File: config.mk
export PLATFORM = ihp-sg13g2
export DESIGN_NAME = parity_encode_scheduler
export DESIGN_NICKNAME = d
export VERILOG_FILES = /design/src/rtl/parity_encode_scheduler.sv
export SDC_FILE = /design/constraint.sdc
export NUM_CORES = 1
export LEC_CHECK = 0
export ABC_AREA = 1
export BUFFER_PORTS_ARGS = -buffer_cell sg13g2_buf_2
export CAP_MARGIN = 20
export CORE_MARGIN = 20
export CORE_UTILIZATION = 45
export DETAILED_ROUTE_END_ITERATION = 8
export HOLD_SLACK_MARGIN = 0.08
export PLACE_DENSITY_LB_ADDON = 0.1
export SLEW_MARGIN = 20
export SYNTH_ARGS = -nofsm -noshare
export SYNTH_HDL_FRONTEND = slang
export SYNTH_SLANG_ARGS = --single-unit
File: constraint.sdc
create_clock -name clk -period 2.8 [get_ports clk]
set_clock_uncertainty 0.1 [all_clocks]
set_input_delay 0.28 -clock clk [delete_from_list [all_inputs] [get_ports clk]]
set_output_delay 0.28 -clock clk [all_outputs]
set_load 0.02 [all_outputs]
File: src/rtl/parity_encode_scheduler.sv
// parity_encode_scheduler: round-robin share of one majority-bit encoder between
// two requesters, with a single registered output stage tagged by source.
module parity_encode_scheduler #(
   parameter int CNT_W = 8
) (
   input  logic             clk,
   input  logic             rst,
   input  logic             a_valid,
   input  logic [6:0]       a_data,
   input  logic             a_mode,
   output logic             a_ready,
   input  logic             b_valid,
   input  logic [6:0]       b_data,
   input  logic             b_mode,
   output logic             b_ready,
   output logic             out_valid,
   output logic [7:0]       out_data,
   output logic             out_src,
   input  logic             out_ready,
   output logic [CNT_W-1:0] cnt_a,
   output logic [CNT_W-1:0] cnt_b
);
   typedef enum logic {EMPTY, FULL} state_t;
   state_t r_state, w_next;
   logic r_ptr;
   logic w_free, w_gnt_a, w_gnt_b, w_gnt, w_mode, w_bit;
   logic [6:0] w_d;
   logic [2:0] w_ones;
   assign w_free  = (r_state == EMPTY) || out_ready;
   // r_ptr=0 favours A on a tie, r_ptr=1 favours B
   assign w_gnt_a = w_free && a_valid && (!b_valid || !r_ptr);
   assign w_gnt_b = w_free && b_valid && (!a_valid || r_ptr);
   assign w_gnt   = w_gnt_a || w_gnt_b;
   assign a_ready = w_gnt_a;
   assign b_ready = w_gnt_b;
   assign w_d     = w_gnt_b ? b_data : a_data;
   assign w_mode  = w_gnt_b ? b_mode : a_mode;
   assign w_ones  = 3'($countones(w_d));
   assign w_bit   = w_mode ? (w_ones >= 3'd4) : (w_ones <= 3'd3);
   assign out_valid = (r_state == FULL);
   always_comb begin
      w_next = r_state;
      if (w_gnt)
         w_next = FULL;
      else if (out_ready)
         w_next = EMPTY;
   end
   always_ff @(posedge clk) begin
      if (rst) begin
         r_state  <= EMPTY;
         r_ptr    <= 1'b0;
         out_data <= '0;
         out_src  <= 1'b0;
         cnt_a    <= '0;
         cnt_b    <= '0;
      end else begin
         r_state <= w_next;
         if (w_gnt) begin
            out_data <= {w_d[6:4], w_bit, w_d[3:0]};
            out_src  <= w_gnt_b;
            r_ptr    <= w_gnt_a;
         end
         if (w_gnt_a)
            cnt_a <= cnt_a + 1'b1;
         if (w_gnt_b)
            cnt_b <= cnt_b + 1'b1;
      end
   end
endmodule

Word level (Yosys, flattened, before mapping)
Index checks and enable logic that the tools add are counted.

Output and inout port bits: 28. Memories: 0. Input bits: 21. ROM bits: 0. Word-level logic and storage cells: 34. RAM bits: 0. Register bits after elaboration: 27. Latch bits: 0.

Multiplexer cells: 5. Divide/modulo/power cells: 0. Reduce and logical (&&, ||, !) cells: 12. Multipliers: 0. Shift-type cells: 0. Add/subtract/negate cells: 8. Magnitude comparators: 2. Bitwise logic cells: 1. Eq/ne operators: 0.

Operator list (number): adder 8 x 1 -> 8 bit (second input constant) (2); 2-to-1 mux 7 bit (1); adder 1 x 1 -> 2 bit (3); logical AND 1 bit (4); logical OR 1 bit (4); 2-to-1 mux 1 bit (4); adder 2 x 1 -> 3 bit (1); adder 2 x 2 -> 3 bit (1); adder 3 bit (1); >= comparator 3 bit (second input constant) (1); less-or-equal comparator 3 x 2 -> 1 bit (second input constant) (1); logical NOT 1 bit (3); nonzero test 2 bit (1); inverter 1 bit (1).

Logic depth before layout (Yosys ltp)
Gate-level depths: netlist (run 1).

Depth in word-level cells: 10. Gate-level depth with buffers: 21. Gate-level depth less buffers: 20.

Worst setup path after synthesis (run 1)
No wires, ideal clock.

Path kind: input-to-reg. From: in out_ready. To: reg cnt_a[7]. Data required time: 2577 ps. Arrival time: 1352 ps. Path buffers: 0. Slack: 1224 ps. Stages: 19. Library setup time: 123 ps. Cells stage by stage: nand2b_2 > nand3_1 > inv_2 > nand2_1 > inv_1 > nand2_1 > inv_2 > nand2_1 > inv_1 > nand2_1 > inv_2 > nand2_1 > inv_2 > nand2_1 > inv_2 > nand2_2 > inv_2 > o21ai_1 > a21oi_1.

Word-level cells in the longest chain between the ends: 3.

Ends and longest elaborated chain: start, declared (RTL line 19) `input logic out_ready,`; logical OR 1 bit (RTL line 29) `assign w_free = (r_state == EMPTY) || out_ready;`; logical AND 1 bit (2 in a row) (RTL line 31) `assign w_gnt_a = w_free && a_valid && (!b_valid || !r_ptr);`; net a_ready (RTL line 11) `output logic a_ready,`; end signal, assigned (RTL line 64) `cnt_a <= cnt_a + 1'b1;`; end, declared (RTL line 20) `output logic [CNT_W-1:0] cnt_a,`.

The timed path passes the listed nets, and every way through them passes these cells. A chain may end at the register's enable or synchronous reset.

Worst setup path in the final report (run 1)
From: reg r_ptr. To: reg out_data[4].

Word-level cells in the longest chain between the ends: 8. Elaborated cells between the ends (all ways): 17. Classes of those cells: add/sub: 6; order compare: 2; mux: 3; reduce/logical: 6.

Ends and longest elaborated chain: start, declared (RTL line 25) `logic r_ptr;`; start signal, assigned (RTL line 61) `r_ptr <= w_gnt_a;`; logical OR 1 bit (RTL line 32) `assign w_gnt_b = w_free && b_valid && (!a_valid || r_ptr);`; logical AND 1 bit (RTL line 32); 2-to-1 mux 7 bit (RTL line 36) `assign w_d = w_gnt_b ? b_data : a_data;`; adder 1 x 1 -> 2 bit (not written as such) (RTL line 38) `assign w_ones = 3'($countones(w_d));`; adder 2 x 2 -> 3 bit (not written as such) / adder 2 x 1 -> 3 bit (equally long branches) (RTL line 38); adder 3 bit (not written as such) (RTL line 38); less-or-equal comparator 3 x 2 -> 1 bit / >= comparator 3 bit (equally long branches) (RTL line 39) `assign w_bit = w_mode ? (w_ones >= 3'd4) : (w_ones <= 3'd3);`; 2-to-1 mux 1 bit (RTL line 39); end signal, assigned (RTL line 59) `out_data <= {w_d[6:4], w_bit, w_d[3:0]};`; end, declared (RTL line 17) `output logic [7:0] out_data,`.

Parallel ways exist; a longest one is shown, timed or not.

==> flow_metrics.py, run 1 <==
metrics = {
    "detailed_routing": {
        "vias_per_cell": 4.92,
        "drcViolationCount": 0,
        "post_drt_wl_per_cell_um": 19.0,
        "drt_iter0_drc": 65,
        "antenna_left": 0,
        "drt-pass1-iter-count": 4,
        "via_count": 1289,
        "routed_wl_um": 4990,
    },
    "clocking": {
        "cts.sinks": 27,
        "ctsHoldBuffers": 0,
        "clk_latency_ns": 0.20,
        "cts_tree": "done",
        "clock_path_buffers": 2,
        "clockRootBuffer": "buf_4",
        "cts_setup_buffers": 0,
        "htreeDepth": 2,
        "cts_made_buffers": 5,
        "clk_pin_slew_ns": 0.05,
        "cts-resized-gates": 0,
    },
    "synthesis": {
        "ys_seq_area_share_pct": 50.2,
        "synth_top_area_cell": "dfrbpq_1",
        "synth.avg_cell_area_um2": 14.5,
        "synth-xor-area-share_pct": 0,
        "synth_top_cell_area_share_pct": 50.2,
        "netlist_area_um2": 2640,
        "yosys_warnings": 1,
        "ys.flop_type": "dfrbpq_1",
        "synth.area.mux_share_pct": 0,
        "synth_area_leaders": "dfrbpq_1 50%, nand2_1 8.3%, nor3_1 5.2%, o21ai_1 5.2%, nor2_1 5.0%",
        "synth_compound_area_share_pct": 9.64,
        "ys_ff_latch": 27,
        "synthSimpleGateAreaFrac_pct": 32.3,
        "syn_inst": 182,
        "synth_cell_types": 20,
        "synth_comb_area_leader": "simple AND/OR/NAND/NOR gates",
    },
    "critical_path": {
        "end_kind": "register",
        "path_class": "reg -> reg",
        "path_cells": "nand2_2, nand2_2, nand2_2, buf_1, nand2_1, nand2_1, nand2_1, nand3_1, nand2_2, nand2_1, a21oi_1, nand2b_1, nand3_1, nand2_1, nand2b_2, nor2b_2, nor2b_2",
        "worstPathMaxFanout": 8,
        "r2r-start": "r_ptr",
        "critPathSlowestCell": "dfrbpq_1",
        "required_ns": 2.79,
        "critical_path.startpoint": "r_ptr",
        "reg2reg_setup_slack_ns": 1.00,
        "critPathMaxStageDelay_ns": 0.20,
        "r2r-end": "out_data[4]",
        "crit_top_cell": "nand2_1",
        "reg2reg_depth": 17,
        "critPathLaunchType": "register",
        "crit_arrival_ns": 1.79,
    },
    "floorplan": {
        "core-area_um2": 5480,
        "die_h_um": 117,
        "start_util_pct": 48.1,
        "die-area_um2": 13600,
        "io_pins": 49,
        "nWellTaps": 0,
        "die_x_um": 117,
        "row_count": 19,
    },
    "timing": {
        "final.min_clock_period_ns": 1.80,
        "setup_viol_count_final": 0,
        "tightest_slew_ns": 0.256,
        "max_freq_mhz": 557,
        "rsz0062_at_grt": "false",
        "hold_slack_ns": 0.164,
        "slew_headroom_pct": 89.8,
        "fin_crit_sh_pct": 64.1,
        "final_hold_viol_count": 0,
        "setup_tns_ns": 0,
        "drv_fanout": 0,
        "drv_slew": 0,
    },
    "final_layout": {
        "drive_gt1_share_pct": 30.2,
        "synthToLayoutAreaGrowth_pct": 25.9,
        "multi_input_area_um2": 1110,
        "antenna_cells": 0,
        "layout_common_cells": "48 x buf_2, 30 x nand2_1, 27 x dfrbpq_1, 27 x tiehi, 18 x nor2_1",
        "seqCellArea_um2": 1320,
        "layout_commonest_cell": "buf_2",
        "nets": 284,
        "fillers": 320,
    },
    "hold_path": {
        "worstHoldEndpoint": "cnt_a[4]",
        "min-delay-path-class": "in -> reg",
        "hold_depth": 2,
        "min_from": "rst",
    },
    "run": {
        "max_cap_violations": 0,
    },
    "power_and_ir_drop": {
        "power_density_nw_per_um2": 253,
        "p_leak_nw": 147,
        "ir_drop_mv": 2.28,
    },
    "placement": {
        "portBuffers": 48,
        "gp_congestion": 0.509,
        "dp_hpwl_um": 4130,
    },
    "global_route": {
        "grt_max_degree": 9,
        "grt_usage_pct": 5.28,
        "overflow": 0,
        "antenna_found_initial": 0,
        "grt_pass1_vias": 1316,
        "grt_pass1_wl_um": 8010,
    },
    "status": {
        "status": "complete, no violations",
    },
}
==> cell families after synthesis <==
family                 Yosys count
and+or+nand+nor                 98
DFF                             27
AOI/OAI and AO/OA               28
other                            1
buffers and inverters           28
==> registers in the layout, indices dropped and copies added, names as in the netlist <==
signal / flops
cnt_a: 8
cnt_b: 8
out_data: 8
out_src: 1
out_valid: 1
r_ptr: 1
==> layer usage <==
metal	GRT usage [%]	vias to the layer above	wire (um)
Metal1	-	739	-
Metal2	13.9	540	2870
Metal3	7.99	10	2080
Metal4	0	0	45
Metal5	0	-	0
==> power breakdown <==
part,total [W],switching [W],internal (W)
clock network,0.000148,0.0000808,0.0000672
logic,0.000135,0.0000808,0.0000542
registers,0.000556,0.00000805,0.000548
total,0.000839,0.000170,0.000669
==> cell usage after synthesis, types with 3 or more instances <==
| cell | number |
|---|---|
| a21oi_1 | 13 |
| buf_1 | 3 |
| dfrbpq_1 | 27 |
| inv_1 | 12 |
| inv_2 | 11 |
| nand2_1 | 30 |
| nand2_2 | 8 |
| nand2b_1 | 8 |
| nand2b_2 | 4 |
| nand3_1 | 9 |
| nor2_1 | 18 |
| nor2b_2 | 3 |
| nor3_1 | 15 |
| o21ai_1 | 15 |
==> how the worst max path moves through the flow <==
stage                        endpoint  cells past startpoint  slack, ns
after floorplan              cnt_a[7]                     19       1.22
after global placement    out_data[4]                     18       0.91
after detailed placement  out_data[4]                     18       0.86
final                     out_data[4]                     17       1.00
after CTS                 out_data[4]                     17       1.02
after global routing      out_data[4]                     17       0.81
==> cell type report <==
type | instances | area share, %
Sequential cell | 27 | 39.8
Clock inverter | 1 | 0.164
Timing Repair Buffer | 53 | 14.2
Tie cell | 27 | 5.90
Inverter | 23 | 4.37
Multi-Input combinational cell | 126 | 33.3
Clock buffer | 5 | 2.19
==> critical path, delay by kind of cell, from the launching register on <==
kind                   cells  cell delay [ns]
AND/OR/NAND/NOR           15             1.13
flip-flops                 1             0.20
buffers and inverters      1             0.16
AO/OA/AOI/OAI              1             0.10
==> metrics by stage <==
step                      total power, W  std cells  cell area (um2)  setup WS (ns)  util, %
final                           0.000839        262             3320           1.00     60.6
after global routing            0.000873        262             3320          0.810     60.6
after CTS                       0.000843        262             3320           1.02     60.6
after detailed placement        0.000698        256             3240          0.857     59.2
after global placement          0.000695        256             3240          0.915     59.2
after floorplan                 0.000655        208             2830           1.22        -
No activity file was read; power rests on OpenSTA's default activity.
==> run 2, diff against run 1 <==
- clock period: 2.8 -> 1.45 ns (I/O delays scaled with it)
==> run 2 against run 1 <==
  * The flow now finishes with violations (setup timing)
  * Setup slack got worse by 1.1 ns
  * Critical path type unchanged
  * Global-route usage rose by 0.54 points
  * Sequential power rose by 92%
  * Largest power group unchanged
  * Largest cell class unchanged
==> flow_metrics.py, run 2 (synthesized netlist as in run 1, its figures left out) <==
metrics = {
    "timing": {
        "final.min_clock_period_ns": 1.58,
        "drv_slew": 0,
        "setup_tns_ns": -0.199,
        "worst_slack_ns": -0.129,
        "max_freq_mhz": 633,
        "setup_viol_count_final": 3,
        "drv_fanout": 0,
        "slew_headroom_pct": 91.4,
        "tightest_slew_ns": 0.215,
        "fin_crit_sh_pct": 109,
        "rsz0062_at_grt": "true",
        "final_hold_viol_count": 0,
    },
    "power_and_ir_drop": {
        "pwr-share-comb_pct": 18.9,
        "pwr-share-seq_pct": 63.4,
        "ir_drop_mv": 4.58,
        "p_int_w": 0.00135,
        "swShare_pct": 20.3,
        "power_density_nw_per_um2": 438,
        "power.share.clock_pct": 17.7,
        "switching_power_w": 0.000345,
        "p_leak_nw": 121,
        "p_total_w": 0.00170,
    },
    "critical_path": {
        "end_kind": "register",
        "path_class": "reg -> reg",
        "reg2reg_setup_slack_ns": -0.13,
        "crit_arrival_ns": 1.56,
        "worstPathMaxFanout": 8,
        "required_ns": 1.43,
        "critPathLaunchType": "register",
    },
    "floorplan": {
        "io_pins": 49,
        "die_x_um": 117,
        "start_util_pct": 48.1,
        "nWellTaps": 0,
        "die-area_um2": 13600,
        "core-area_um2": 5480,
        "die_h_um": 117,
        "row_count": 19,
    },
    "clocking": {
        "htreeDepth": 2,
        "cts.sinks": 27,
        "cts_tree": "done",
        "cts_made_buffers": 5,
        "clk_latency_ns": 0.19,
        "clockRootBuffer": "buf_4",
        "clock_path_buffers": 2,
        "clk_pin_slew_ns": 0.05,
    },
    "final_layout": {
        "seqCellArea_um2": 1330,
        "top_regs": "cnt_a: 8 flops, cnt_b: 8 flops, out_data: 8 flops",
        "antenna_cells": 0,
        "layout_common_cells": "56 x buf_2, 44 x buf_1, 27 x tiehi",
        "nets": 333,
        "fillers": 288,
        "multi_input_area_um2": 1200,
        "synthToLayoutAreaGrowth_pct": 46.7,
        "layout_commonest_cell": "buf_2",
        "drive_gt1_share_pct": 38.0,
    },
    "global_route": {
        "grt_pass1_wl_um": 8830,
        "antenna_found_initial": 0,
        "grt_max_degree": 9,
        "overflow": 0,
        "grt_pass1_vias": 1465,
        "grt_usage_pct": 5.82,
    },
    "hold_path": {
        "min-delay-path-class": "in -> reg",
    },
    "placement": {
        "portBuffers": 48,
        "dp_hpwl_um": 4540,
        "gp_congestion": 0.506,
    },
    "run": {
        "max_cap_violations": 0,
    },
    "detailed_routing": {
        "via_count": 1431,
        "drt-pass1-iter-count": 3,
        "drcViolationCount": 0,
        "drt_iter0_drc": 63,
        "antenna_left": 0,
        "vias_per_cell": 4.57,
        "post_drt_wl_per_cell_um": 17.8,
        "routed_wl_um": 5580,
    },
    "status": {
        "violations": "setup timing",
        "status": "finished, violations left",
    },
}
[run 2: cell count changes in the layout (fill, tap and decap cells not counted), moves of 6 or more]
cell	delta
buf_1	+39
buf_2	+8
inv_1	-6
inv_2	+6
nand2_1	-15
nand2_2	+15
[run 2: layer usage]
metal   routed length (um)  GRT usage (%)
Metal2                3280           15.8
Metal3                2260           8.43
Metal4                  34              0
Metal5                   0              0
[run 2: area by class of cell]
cell class              instances  share of cell area, %
clock inverters                 1                  0.141
tie cells                      27                   5.07
inverters                      23                   4.03
multi-input cells             126                   31.0
flip-flops and latches         27                   34.3
repair buffers                102                   23.3
clock buffers                   7                   2.25
[run 2: worst paths after layout]
path	from	depth (start not counted)	endpoint
max	r_ptr	17	out_data[4]
min	b_data[4]	3	out_data[5]
min reg2reg	cnt_a[7]	1	cnt_a[7]
max reg2reg	r_ptr	17	out_data[4]
[run 2: metrics by stage]
step	hold slack [ns]	instance area (um2)	setup WS [ns]	std cells	util, %
floorplan	0.186	2840	0.00579	208	-
global placement	0.175	3560	-0.0651	293	64.9
detailed placement	0.181	3560	-0.142	293	64.9
CTS	0.140	3740	-0.111	310	68.3
global route	0.163	3870	-0.240	313	70.6
finish	0.144	3870	-0.129	313	70.6
[run 2: critical path, cell delays in order, from the launching register on]
cell and delay [ns]:
dfrbpq_2 0.20, nand2_2 0.05, nand2_2 0.04, nand2_2 0.07, buf_8 0.10, o21ai_1 0.14, nand2b_2 0.14, nand2_2 0.07
nand2_2 0.04, nand2_1 0.06, nand2_2 0.04, nand2_2 0.04, nand2_2 0.03, nand3_1 0.12, nand2_1 0.07, nand2b_2 0.04
nor2b_2 0.08, nor2b_2 0.04
[run 2: power groups by stage]
stage	sequential (W)	combinational, W	clock (W)
final	0.00107	0.000321	0.000300
after global routing	0.00108	0.000353	0.000339
after CTS	0.00107	0.000304	0.000311
after detailed placement	0.00109	0.000298	0
after global placement	0.00109	0.000291	0
after floorplan	0.00111	0.000157	0
[run 2: repair_timing]
item                                   4_1_cts  5_1_grt
setup endpoints to repair                    4       16
gates resized for setup                      5       27
hold buffers                                 1        0
setup buffers                                8        4
pin swaps                                    4        6
gates cloned                                 0        0
endpoints found under the hold margin        3        0
==> run 3, diff against run 2 <==
- SETUP_SLACK_MARGIN: not set -> 0.2
==> run 3 against run 2 <==
  * The flow still finishes with violations (setup timing)
  * Register-to-register slack better by 0.02 ns
  * Core utilization is 3.4 points higher
  * Sequential cell count stayed put
  * Clock-buffer cell count stayed put
  * Maximum frequency is 1.4% higher
  * Sequential power hardly changed
  * Combinational power is 10% higher
  * Power is 2.3% higher
  * Clock power is 3% higher
  * Global-route usage is 0.34 points lower
  * Critical path type unchanged
  * Largest cell class unchanged
  * Largest power group unchanged
==> flow_metrics.py, run 3 (synthesized netlist as in run 1, its figures left out) <==
metrics = {
    "placement": {
        "dp_hpwl_um": 4180,
        "dp.cells": 289,
        "portBuffers": 48,
        "dpl_cell_area_um2": 3570,
        "gp_congestion": 0.509,
    },
    "floorplan": {
        "die-area_um2": 13600,
        "row_count": 19,
        "core-area_um2": 5480,
        "start_util_pct": 48.1,
        "die_x_um": 117,
        "die_h_um": 117,
        "nWellTaps": 0,
        "io_pins": 49,
    },
    "detailed_routing": {
        "post_drt_wl_per_cell_um": 17.1,
        "drt-pass1-iter-count": 4,
        "wirelength_metal2_um": 3160,
        "drcViolationCount": 0,
        "via_count": 1398,
        "routed_wl_um": 5440,
        "antenna_left": 0,
        "routed-wl-metal4_um": 37,
        "drt_iter0_drc": 61,
        "metal3_length_um": 2240,
        "vias_per_cell": 4.41,
    },
    "final_layout": {
        "nets": 337,
        "multi_input_area_um2": 1240,
        "stdcell_count": 317,
        "fin_area_um2": 4060,
        "drive_gt1_share_pct": 41.0,
        "synthToLayoutAreaGrowth_pct": 53.8,
        "top_regs": "cnt_a: 8 flops, cnt_b: 8 flops, out_data: 8 flops",
        "layout_commonest_cell": "buf_2",
        "fillers": 278,
        "layout_common_cells": "55 x buf_2, 43 x buf_1, 27 x tiehi",
        "seqCellArea_um2": 1320,
        "antenna_cells": 0,
    },
    "run": {
        "max_cap_violations": 0,
    },
    "power_and_ir_drop": {
        "p_total_w": 0.00173,
        "power_density_nw_per_um2": 428,
        "ir_drop_mv": 3.82,
        "p_leak_nw": 114,
    },
    "timing": {
        "fin_crit_sh_pct": 107,
        "final.min_clock_period_ns": 1.56,
        "setup_tns_ns": -0.107,
        "worst_slack_ns": -0.107,
        "tightest_slew_ns": 0.187,
        "final_hold_viol_count": 0,
        "drv_slew": 0,
        "rsz0062_at_grt": "true",
        "setup_viol_count_final": 1,
        "slew_headroom_pct": 92.5,
        "drv_fanout": 0,
        "max_freq_mhz": 642,
    },
    "clocking": {
        "clk_latency_ns": 0.20,
        "clock_path_buffers": 2,
        "htreeDepth": 2,
        "cts.sinks": 27,
        "cts_made_buffers": 5,
        "clockRootBuffer": "buf_4",
        "clk_pin_slew_ns": 0.05,
        "cts_tree": "done",
    },
    "hold_path": {
        "min_from": "b_data[4]",
        "min-delay-path-class": "in -> reg",
    },
    "status": {
        "violations": "setup timing",
        "status": "finished, violations left",
    },
    "critical_path": {
        "reg2reg_depth": 17,
        "crit_arrival_ns": 1.54,
        "r2r-end": "out_data[4]",
        "reg2reg_setup_slack_ns": -0.11,
        "critical_path.startpoint": "r_ptr",
        "required_ns": 1.43,
        "worstPathMaxFanout": 6,
        "crit_end": "out_data[4]",
        "r2r-start": "r_ptr",
        "path_class": "reg -> reg",
        "critPathLaunchType": "register",
        "end_kind": "register",
    },
    "global_route": {
        "overflow": 0,
        "antenna_found_initial": 0,
        "grt_max_degree": 9,
        "grt_usage_pct": 5.48,
        "grt_pass1_vias": 1432,
        "grt_pass1_wl_um": 8420,
    },
}
[run 3: changes by cell type in the layout (fill, tap and decap cells not counted), sizes merged]
| cell | change |
|---|---|
| buf | +4 |
[run 3: layer usage]
metal / share of wire [%] / GRT usage, %
Metal2: 58 / 13.6
Metal5: 0 / 0
Metal3: 41 / 8.87
Metal4: 0.68 / 0
[run 3: power by group]
part | total, W | switching (W) | internal (W)
clock network | 0.000309 | 0.000163 | 0.000145
registers | 0.00107 | 0.0000156 | 0.00106
logic | 0.000353 | 0.000181 | 0.000171
[run 3: worst min path at each step]
| stage | to | slack, ns | depth (start not counted) |
|---|---|---|---|
| finish | out_data[5] | 0.16 | 3 |
| global route | out_data[5] | 0.16 | 3 |
| CTS | out_data[5] | 0.14 | 3 |
| detailed placement | cnt_a[7] | 0.18 | 1 |
| global placement | cnt_a[7] | 0.18 | 1 |
| floorplan | cnt_a[7] | 0.19 | 3 |
[run 3: final cells by class]
class                   instances  share of cell area [%]
repair buffers                106                    25.8
tie cells                      27                    4.83
clock buffers                   7                    2.15
inverters                      23                    3.94
clock inverters                 1                   0.134
multi-input cells             126                    30.5
flip-flops and latches         27                    32.7
[run 3: critical path: stages, from the launching register on]
cell      delay [ns]
dfrbpq_1        0.20
nand2_2         0.06
nand2_2         0.04
nand2_2         0.07
buf_8           0.09
o21ai_1         0.14
nand2b_2        0.14
nand2_2         0.07
nand2_2         0.05
nand2_2         0.05
nand2_2         0.03
nand2_1         0.05
nand2_1         0.03
nand3_1         0.09
nand2_1         0.06
nand2b_2        0.04
nor2b_2         0.08
nor2b_2         0.04
[run 3: repair_timing]
action                     CTS  global route
cloned                       0             0
pin swaps                    6            17
hold buffers                 1             0
hold endpoints to repair     4             0
setup buffers               11             8
resized for setup           17            21
setup endpoints to repair   14            21
[run 3: metrics by stage]
| stage | hold WS [ns] | util, % | setup WS, ns |
|---|---|---|---|
| finish | 0.156 | 74.0 | -0.107 |
| global placement | 0.179 | 65.1 | -0.0487 |
| floorplan | 0.186 | - | 0.0281 |
| detailed placement | 0.182 | 65.1 | -0.0957 |
| CTS | 0.142 | 70.4 | -0.0744 |
| global route | 0.164 | 74.0 | -0.230 |
